`config.mk`:
```
export PLATFORM = asap7
export DESIGN_NAME = multicycle_control_fsm
export DESIGN_NICKNAME = d
export VERILOG_FILES = /design/src/rtl/multicycle_control_fsm.sv
export SDC_FILE = /design/constraint.sdc
export NUM_CORES = 1
export LEC_CHECK = 0
export BUFFER_PORTS_ARGS = -buffer_cell BUFx4_ASAP7_75t_R
export CAP_MARGIN = 15
export CORE_ASPECT_RATIO = 1.75
export CORE_MARGIN = 2
export CORE_UTILIZATION = 49
export CORNER = TC
export CTS_BUF_LIST = BUFx4_ASAP7_75t_R BUFx8_ASAP7_75t_R
export DETAILED_ROUTE_END_ITERATION = 8
export PLACE_DENSITY = 0.75
export SETUP_SLACK_MARGIN = 50.0
export SLEW_MARGIN = 5
export SYNTH_ARGS = -nofsm -noshare
export SYNTH_HDL_FRONTEND = slang
export SYNTH_SLANG_ARGS = --single-unit
export TNS_END_PERCENT = 1
```
`constraint.sdc`:
```
# times in ps, capacitances in fF
create_clock -name clk -period 620 [get_ports clk]
set_input_delay 124 -clock clk [delete_from_list [all_inputs] [get_ports clk]]
set_output_delay 124 -clock clk [all_outputs]
set_load 1 [all_outputs]
```
`src/rtl/multicycle_control_fsm.sv`:
```
// Multi-cycle MIPS control sequencer: steps each instruction through
// FETCH/DECODE/EXEC/MEM/WB over a shared req/ready memory port. It has a
// wait-state timeout, optional bne decode, a sticky ERROR state and a
// retired-instruction counter.
module multicycle_control_fsm #(
  parameter int unsigned TIMEOUT  = 16,
  parameter bit          EN_BNE   = 1'b1,
  parameter int unsigned CNT_W    = 32,
  parameter int unsigned ALUSRC_W = 2
) (
  input  logic                clk,
  input  logic                reset,
  input  logic [5:0]          opcode,
  input  logic [5:0]          funct,
  input  logic                mem_ready,
  output logic                mem_req,
  output logic                iord,
  output logic                memread,
  output logic                memwrite,
  output logic                irwrite,
  output logic                pcwrite,
  output logic                branch,
  output logic                branch_ne,
  output logic                jump,
  output logic                regdest,
  output logic                regwrite,
  output logic                memtoreg,
  output logic [ALUSRC_W-1:0] alusrc,
  output logic [2:0]          state,
  output logic                error,
  output logic [CNT_W-1:0]    instr_retired
);

  typedef enum logic [2:0] {
    IDLE   = 3'd0,
    FETCH  = 3'd1,
    DECODE = 3'd2,
    EXEC   = 3'd3,
    MEM    = 3'd4,
    WB     = 3'd5,
    ERROR  = 3'd6
  } state_t;

  localparam logic [5:0] OP_R    = 6'h00;
  localparam logic [5:0] OP_J    = 6'h02;
  localparam logic [5:0] OP_BEQ  = 6'h04;
  localparam logic [5:0] OP_BNE  = 6'h05;
  localparam logic [5:0] OP_ADDI = 6'h08;
  localparam logic [5:0] OP_LW   = 6'h23;
  localparam logic [5:0] OP_SW   = 6'h2B;

  localparam logic [ALUSRC_W-1:0] SRC_REG   = '0;
  localparam logic [ALUSRC_W-1:0] SRC_IMM   = ALUSRC_W'(1);
  localparam logic [ALUSRC_W-1:0] SRC_SHAMT = ALUSRC_W'(2);

  localparam int unsigned     WAIT_W    = (TIMEOUT > 0) ? $clog2(TIMEOUT + 1) : 1;
  localparam logic [WAIT_W-1:0] WAIT_LAST = WAIT_W'((TIMEOUT > 0) ? TIMEOUT - 1 : 0);
  localparam bit              TO_EN     = (TIMEOUT != 0);

  state_t             state_q, state_d;
  logic [WAIT_W-1:0]  wait_q, wait_d;
  logic [CNT_W-1:0]   retired_q, retired_d;
  logic               retire;

  // Opcode classes; the IR holds the opcode steady from DECODE onwards.
  logic is_r, is_j, is_beq, is_bne, is_addi, is_lw, is_sw, is_legal, is_shift;
  logic timed_out;

  assign is_r      = (opcode == OP_R);
  assign is_j      = (opcode == OP_J);
  assign is_beq    = (opcode == OP_BEQ);
  assign is_bne    = EN_BNE && (opcode == OP_BNE);
  assign is_addi   = (opcode == OP_ADDI);
  assign is_lw     = (opcode == OP_LW);
  assign is_sw     = (opcode == OP_SW);
  assign is_legal  = is_r | is_addi | is_lw | is_sw | is_beq | is_bne;
  assign is_shift  = (funct == 6'h00) || (funct == 6'h02);
  // The cycle whose wait would bring the count to TIMEOUT is the last allowed.
  assign timed_out = TO_EN && (wait_q == WAIT_LAST) && !mem_ready;

  assign state         = state_q;
  assign instr_retired = retired_q;

  // State, wait counter and retired counter registers.
  always_ff @(posedge clk or posedge reset) begin
    if (reset) begin
      state_q   <= IDLE;
      wait_q    <= '0;
      retired_q <= '0;
    end else begin
      state_q   <= state_d;
      wait_q    <= wait_d;
      retired_q <= retired_d;
    end
  end

  // Next-state, wait-counter update and state-decoded control strobes.
  always_comb begin
    state_d   = state_q;
    wait_d    = wait_q;
    retire    = 1'b0;
    mem_req   = 1'b0;
    iord      = 1'b0;
    memread   = 1'b0;
    memwrite  = 1'b0;
    irwrite   = 1'b0;
    pcwrite   = 1'b0;
    branch    = 1'b0;
    branch_ne = 1'b0;
    jump      = 1'b0;
    regdest   = 1'b0;
    regwrite  = 1'b0;
    memtoreg  = 1'b0;
    alusrc    = SRC_REG;
    error     = 1'b0;

    case (state_q)
      IDLE: begin
        state_d = FETCH;
        wait_d  = '0;
      end
      FETCH: begin
        mem_req = 1'b1;
        memread = 1'b1;
        if (mem_ready) begin
          irwrite = 1'b1;
          pcwrite = 1'b1;
          wait_d  = '0;
          state_d = DECODE;
        end else if (timed_out) begin
          state_d = ERROR;
        end else if (TO_EN) begin
          wait_d = wait_q + 1'b1;
        end
      end
      DECODE: begin
        if (is_j) begin
          pcwrite = 1'b1;
          jump    = 1'b1;
          retire  = 1'b1;
          wait_d  = '0;
          state_d = FETCH;
        end else if (is_legal) begin
          state_d = EXEC;
        end else begin
          state_d = ERROR;
        end
      end
      EXEC: begin
        if (is_r) begin
          alusrc  = is_shift ? SRC_SHAMT : SRC_REG;
          state_d = WB;
        end else if (is_addi) begin
          alusrc  = SRC_IMM;
          state_d = WB;
        end else if (is_lw || is_sw) begin
          alusrc  = SRC_IMM;
          wait_d  = '0;
          state_d = MEM;
        end else if (is_beq || is_bne) begin
          branch    = 1'b1;
          branch_ne = is_bne;
          retire    = 1'b1;
          wait_d    = '0;
          state_d   = FETCH;
        end else begin
          state_d = ERROR;
        end
      end
      MEM: begin
        mem_req  = 1'b1;
        iord     = 1'b1;
        memread  = is_lw;
        memwrite = is_sw;
        if (mem_ready) begin
          wait_d = '0;
          if (is_lw) begin
            state_d = WB;
          end else begin
            retire  = 1'b1;
            state_d = FETCH;
          end
        end else if (timed_out) begin
          state_d = ERROR;
        end else if (TO_EN) begin
          wait_d = wait_q + 1'b1;
        end
      end
      WB: begin
        regwrite = 1'b1;
        regdest  = is_r;
        memtoreg = is_lw;
        retire   = 1'b1;
        wait_d   = '0;
        state_d  = FETCH;
      end
      ERROR: begin
        error = 1'b1;
      end
      default: begin
        state_d = ERROR;
      end
    endcase

    retired_d = retired_q + CNT_W'(retire);
  end

endmodule
```
==> key figures, run 1 <==
Floorplan
  – # rows: 40
  – Full die area: ~160 µm²
  – Starting Density: between 50% and 60%
  – Die X: about 10 µm
  – CORE AREA: ~70 µm²
  – I/O Pins: 65
  – Die Ht: about 15 µm

Clock network
  – Cts-stage hold buffer count: 0
  – Clock Tree Root: BUFx4
  – Largest buffer count on any clock path: 2
  – CTS sink cnt: 40
  – Clock Latency Late Sink: between 50 and 60 ps
  – CTS tree: done
  – Reg clk slew, reported paths: 23 ps
  – Postcts setup bufs: 0
  – H-tree levels: 2
  – Post-CTS Resized: 0
  – Inserted Clock Buffers: 5

Logic synthesis
  – Warnings from Yosys: 1
  – Largest family of logic cells by synthesized area: simple AND/OR/NAND/NOR gates
  – Sequential share of the synthesized area: between 40% and 50%
  – Synthesis-stage register bit count: 40
  – Adder and majority gate portion of the synthesized area: 0%
  – Yosys cell types: 34
  – Area of the mapped netlist: 35.2 µm²
  – Post-synthesis compound-gate area fraction: between 8 and 9%
  – Cell count after synthesis: around 250
  – XOR/XNOR share of the synthesized area: 14.2%
  – Avg Cell Area, Syn: around 0.14 µm²
  – Simple-gate share of the synthesized area: 25.6%

Detailed routing
  – Vias: 2600
  – DR WL/cell: between 1.5 and 2 µm
  – Final Routed Wirelength: 740 µm
  – Via density: about 6
  – DR pass1 iterations: 2
  – Routed Antenna Nets: 0
  – Remaining routing DRC violations: 0
  – DR iter-0 viols: 26

Placement
  – Port buffer count: between 60 and 70
  – Placed Instances: around 430
  – RD Place Congestion: 0.545
  – Placement Cell Area: 45.0 µm²
  – Post-DP HPWL: a little under 600 µm

STA
  – TNS Setup: 0 ps
  – RSZ-0062 raised after global routing: false
  – Final setup viols: 0
  – Tmin final: 432 ps
  – F_max: roughly 2300 MHz
  – Final Cycle Share: roughly 70%
  – Hold slack: 56.2 ps
  – Max_slew headroom: around three fifths
  – Max-slew violations: 0
  – Slew of the pin with the lowest slew margin: approximately 130 ps
  – Final Skew: 3.54 ps
  – Final Hold Vio Count: 0

Worst setup path
  – CP Launch Type: primary input
  – Worst Path Required: slightly below 500 ps
  – Critical path class: primary input to output port
  – Critical path peak fanout: 5
  – CP Capture Type: output port
  – Arr. time, crit path: 308 ps

Pwr
  – Comb power frac: between 40% and 50%
  – Flop pwr share: 36.7%
  – P_int: 0.000187 W
  – Leakage: slightly below 40 nW
  – Worst VDD drop: around 1.9 mV
  – Sw Share: a little over a third
  – Clock Power Share: between 10% and 20%
  – P_sw: approximately 0.00011 W
  – Pwr/cell area: roughly 6400 nW/µm²

Global routing
  – GRT overflow: 0
  – Number of global-route vias before repair: ~2500
  – Gr usage total: 5.81%
  – Largest net degree at the start of global routing: between 40 and 50
  – First-pass GRT wire length: 1200 µm

Cells and area
  – Fin area: between 40 and 50 µm²
  – Share of cells above drive strength 1: 33.1%
  – Non-Filler Instances: between 400 and 500
  – Fin nets: 368
  – Fin util: approximately two thirds
  – Layout overhead on the synthesized area: 30.2%
  – N_diodes: 0

Run
  – Max Cap Viol: 0

Run status
  – Run status: complete, no violations

Hold path
  – Hold crit path type: flip-flop to flip-flop
-- critical path, stage by stage --
cell and delay [ps]:
BUFx4 24, OR3x1 33, OR3x1 42, OR5x1 50
INVx1 10, BUFx4 24
-- per-layer routing --
layer  vias to the layer above  share of wire (%)  GRT usage, %  wire length, µm
M7                           -                  0             0                0
M3                         178                 52          12.4              384
M4                          30                 13          3.64               97
M2                        1405                 32          10.2              234
M6                           0                  0             0                0
M1                         987                  -             -                -
M5                           0                3.2          2.17               24
-- cell usage after synthesis --
cell | n | area [µm²]
BUFx6f | 2 | 0.292
AND3x1 | 13 | 1.14
OAI21x1 | 5 | 0.583
XOR2x2 | 1 | 0.160
AOI21x1 | 4 | 0.467
AO221x1 | 1 | 0.146
BUFx3 | 4 | 0.350
OR2x4 | 1 | 0.117
OR4x1 | 15 | 1.53
NOR2x1 | 8 | 0.700
AO21x1 | 7 | 0.612
NAND2x1 | 2 | 0.175
OA211x2 | 1 | 0.117
OR4x2 | 3 | 0.350
OR3x1 | 26 | 2.27
BUFx2 | 2 | 0.146
XNOR2x1 | 12 | 2.10
AO22x1 | 1 | 0.131
OA22x2 | 1 | 0.146
AO21x2 | 1 | 0.102
INVx2 | 3 | 0.175
AO32x1 | 1 | 0.117
AND4x1 | 2 | 0.204
TIEHIx1 | 1 | 0.0437
AND5x1 | 2 | 0.233
DFFASRHQNx1 | 40 | 15.2
OA21x2 | 4 | 0.408
OR5x1 | 9 | 1.05
AND2x2 | 8 | 0.700
OR2x2 | 5 | 0.437
AOI211x1 | 1 | 0.175
XNOR2x2 | 17 | 2.73
INVx1 | 47 | 2.06
OR3x2 | 1 | 0.102
-- cell families after synthesis --
| logic type | count (synthesis) |
|---|---|
| flops | 40 |
| buf+inv | 58 |
| other cells | 1 |
| simple gates | 95 |
| compound gates | 27 |
| xor+xnor | 30 |
-- sequential cells by signal, indices dropped and copies added (netlist names) --
| register | cells |
|---|---|
| state | 3 |
| wait_q | 5 |
| instr_retired | 32 |
-- final cells by class --
type                    count  area, µm²
multi-input cells         152       17.0
well taps                  80       2.33
flip-flops and latches     40       15.2
inverters                  50       2.23
fillers                   395       22.4
tie cells                  40       1.75
clock buffers               7      0.860
repair buffers             64       6.52
-- cell usage in the layout, fill, tap and decap left out, types with 2 or more instances in the layout --
cell type and n:
OR4x1 15, AND5x1 2, AND3x1 13, AND4x1 2
AND2x2 8, BUFx8 2, NAND2x1 2, BUFx4 68
OA21x2 4, INVx1 47, AOI21x1 4, NOR2x1 8
OR4x2 3, TIEHIx1 40, OR5x1 9, AO21x1 7
XNOR2x1 12, INVx2 3, DFFASRHQNx1 40, OAI21x1 5
XNOR2x2 17, OR3x1 26, OR2x2 5
-- path summary, 6_finish.rpt --
check	to	cells past startpoint	startpoint	slack [ps]
max in group asynchronous	instr_retired[21]	3	reset	473
hold / removal	wait_q[4]	1	wait_q[4]	56
setup / recovery	alusrc[1]	6	opcode[0]	188
min in group asynchronous	wait_q[3]	3	reset	109
hold reg to reg	wait_q[4]	1	wait_q[4]	56
setup reg to reg	instr_retired[31]	6	instr_retired[6]	235
-- power groups by stage --
stage	Clock [W]	Sequential (W)	Combinational [W]
2_1_floorplan	0	0.000102	0.000107
3_3_place_gp	0	0.000110	0.000138
3_5_place_dp	0	0.000110	0.000139
4_1_cts	0.0000495	0.000108	0.000139
5_1_grt	0.0000521	0.000110	0.000146
6_report	0.0000489	0.000108	0.000138
-- through the flow --
stage	worst slack, ps	total power, W
CTS	189	0.000297
floorplan	239	0.000209
global route	184	0.000308
finish	188	0.000295
detailed placement	183	0.000249
global placement	184	0.000248
No activity file was read; power rests on OpenSTA's default activity.
==> inputs of run 2 (changes only) <==
- PLACE_DENSITY: 0.75 -> 0.77
- clock period: 620 -> 360 ps (I/O delays scaled with it)
==> key figures, run 2 (same netlist as run 1, synthesis figures left out) <==
Run status
  – Run status: complete, no violations

Worst setup path
  – Critical path peak fanout: 5 (unchanged)
  – CP Capture Type: output port
  – R2R setup slack: 25 ps (-210 ps)
  – Terminus of the critical flop-to-flop path: instr_retired[26]
  – Worst Path Required: 288 ps (-208 ps)
  – Critical path class: flip-flop to output port
  – FF-to-FF path depth: 7 (+1)
  – Worst setup path endpoint: pcwrite
  – Arr. time, crit path: 266 ps (-41 ps)
  – CP Launch Type: flip-flop
  – CP startpoint: state[2]
  – FF-to-FF Start: instr_retired[8]

Pwr
  – P_int: 0.000367 W (+96%)
  – Clock Power Share: 15.5% (-1.1 points)
  – Final Total Pwr: 0.000570 W (+93%)
  – Flop pwr share: 31.0% (-5.7 points)
  – Leakage: 44.6 nW (+12%)
  – Comb power frac: 53.5% (+6.8 points)
  – P_sw: 0.000203 W (+88%)
  – Worst VDD drop: 3.64 mV (+90%)
  – Pwr/cell area: 11700 nW/µm² (+81%)
  – Sw Share: 35.6% (-0.92 points)

Floorplan
  – Die X: 10.4 µm (unchanged)
  – Die Ht: 15.2 µm (unchanged)
  – I/O Pins: 65 (unchanged)
  – Full die area: 158 µm² (unchanged)
  – Starting Density: 51.6% (unchanged)
  – # rows: 40 (unchanged)
  – CORE AREA: 68.2 µm² (unchanged)

Detailed routing
  – Remaining routing DRC violations: 0 (unchanged)
  – Vias: 2666 (+2.5%)
  – Final Routed Wirelength: 800 µm (+8.1%)
  – Routed length on M2: 242 µm (+3.4%)
  – Routed Antenna Nets: 0 (unchanged)
  – Via density: 5.75 (-4.3%)
  – DR iter-0 viols: 70 (+170%)
  – Wire length on M3: 429 µm (+12%)
  – DR WL/cell: 1.72 µm (+0.89%)
  – Max Used Layer: M5
  – DR pass1 iterations: 4 (+2)
  – WL M4: 104 µm (+7.2%)

STA
  – F_max: 2960 MHz
  – Final Hold Vio Count: 0 (unchanged)
  – Max_slew headroom: 59.3% (+0.53 points)
  – TNS Setup: 0 ps (unchanged)
  – Slew of the pin with the lowest slew margin: 130 ps (-1.69 ps)
  – Tmin final: 338 ps
  – Final WS setup: 21.7 ps (-167 ps)
  – Final Skew: 2.97 ps (-0.567 ps)
  – Final Cycle Share: 94.0%
  – Final setup viols: 0 (unchanged)
  – RSZ-0062 raised after global routing: true
  – Max-slew violations: 0 (unchanged)

Cells and area
  – Share of cells above drive strength 1: 38.8% (+5.7 points)
  – Fin area: 48.9 µm² (+6.6%)
  – Commonest non-fill, non-tap cell in the layout: BUFx4
  – Commonest non-fill, non-tap cells in the layout: BUFx4, INVx1, DFFASRHQNx1, TIEHIx1, BUFx3
  – Largest register FFs: 32 (unchanged)
  – Layout overhead on the synthesized area: 38.8%
  – N_diodes: 0 (unchanged)
  – Fin util: 71.6% (+4.4 points)
  – Fin nets: 398 (+8.2%)

Global routing
  – Largest net degree at the start of global routing: 41 (unchanged)
  – First-pass GRT wire length: 1310 µm (+8.7%)
  – Number of global-route vias before repair: 2676 (+9.0%)
  – GRT overflow: 0 (unchanged)
  – Gr usage total: 6.35% (+0.54 points)

Placement
  – Place WS: 4.53 ps (-178 ps)
  – Placement Cell Area: 46.7 µm² (+3.8%)
  – Port buffer count: 63 (unchanged)
  – RD Place Congestion: 0.550 (+0.97%)
  – Post-DP HPWL: 640 µm (+7.5%)

Run
  – Max Cap Viol: 0 (unchanged)

Clock network
  – Clock Latency Late Sink: 57 ps (about the same)
  – CTS tree: done
  – Reg clk slew, reported paths: 23 ps (about the same)
  – CTS sink cnt: 40 (unchanged)
  – H-tree levels: 2 (unchanged)
  – Largest buffer count on any clock path: 2 (unchanged)
  – Inserted Clock Buffers: 5 (unchanged)
  – Clock Tree Root: BUFx4

Hold path
  – Hold crit path type: flip-flop to flip-flop
  – Hold Crit Start: wait_q[4]
  – Hold Crit Depth: 1 (unchanged)
-- run 2: cell count changes in the layout (fill, tap and decap cells not counted) --
cell	previous run	this run
AND2x2	8	7
AND2x4	0	1
AND3x1	13	12
AND3x4	0	1
BUFx3	1	29
BUFx4	68	65
BUFx4f	0	3
BUFx6f	0	2
INVx3	0	1
-- run 2: metal layers --
metal	GRT usage, %	up-vias
M7	0	-
M6	0	0
M5	2.14	0
M4	4.25	27
M3	14.0	148
M2	10.5	1443
M1	-	1048
-- run 2: timing repair --
action | 4_1_cts | 5_1_grt
pin swaps | 8 | 2
hold buffers | 0 | 0
resized for setup | 6 | 0
setup buffers | 12 | 0
endpoints found under the setup margin | 36 | 40
-- run 2: layout make-up --
cell class / count / area (µm²)
fill: 367 / 19.3
multi-input combinational: 152 / 17.2
sequential: 40 / 15.2
timing repair buffer: 94 / 9.30
tap: 80 / 2.33
inverter: 50 / 2.23
tie: 40 / 1.75
clock buffer: 7 / 0.860
clock inverter: 1 / 0.0729
-- run 2: metrics by stage --
step / hold slack [ps] / instances
2_1_floorplan: 53.6 / 290
3_3_place_gp: 56.3 / 444
3_5_place_dp: 56.3 / 444
4_1_cts: 55.7 / 464
5_1_grt: 57.6 / 464
6_report: 55.2 / 464
-- run 2: critical path, cell delays in order (launching register included) --
cell,delay (ps)
DFFASRHQNx1,68
BUFx3,29
BUFx3,19
AND2x4,18
AND3x4,25
OR2x2,23
BUFx4,26
-- run 2: power by group through the flow --
| stage | registers (W) | clock network, W | logic (W) |
|---|---|---|---|
| finish | 0.000177 | 0.0000885 | 0.000305 |
| floorplan | 0.000176 | 0 | 0.000184 |
| global route | 0.000179 | 0.0000939 | 0.000322 |
| global placement | 0.000182 | 0 | 0.000270 |
| detailed placement | 0.000182 | 0 | 0.000273 |
| CTS | 0.000176 | 0.0000891 | 0.000307 |
-- run 2: worst min path at each step --
stage | to | slack [ps]
after floorplan | wait_q[4] | 54
after global placement | wait_q[4] | 56
after detailed placement | wait_q[4] | 56
after CTS | wait_q[4] | 56
after global routing | wait_q[4] | 58
final | wait_q[4] | 55
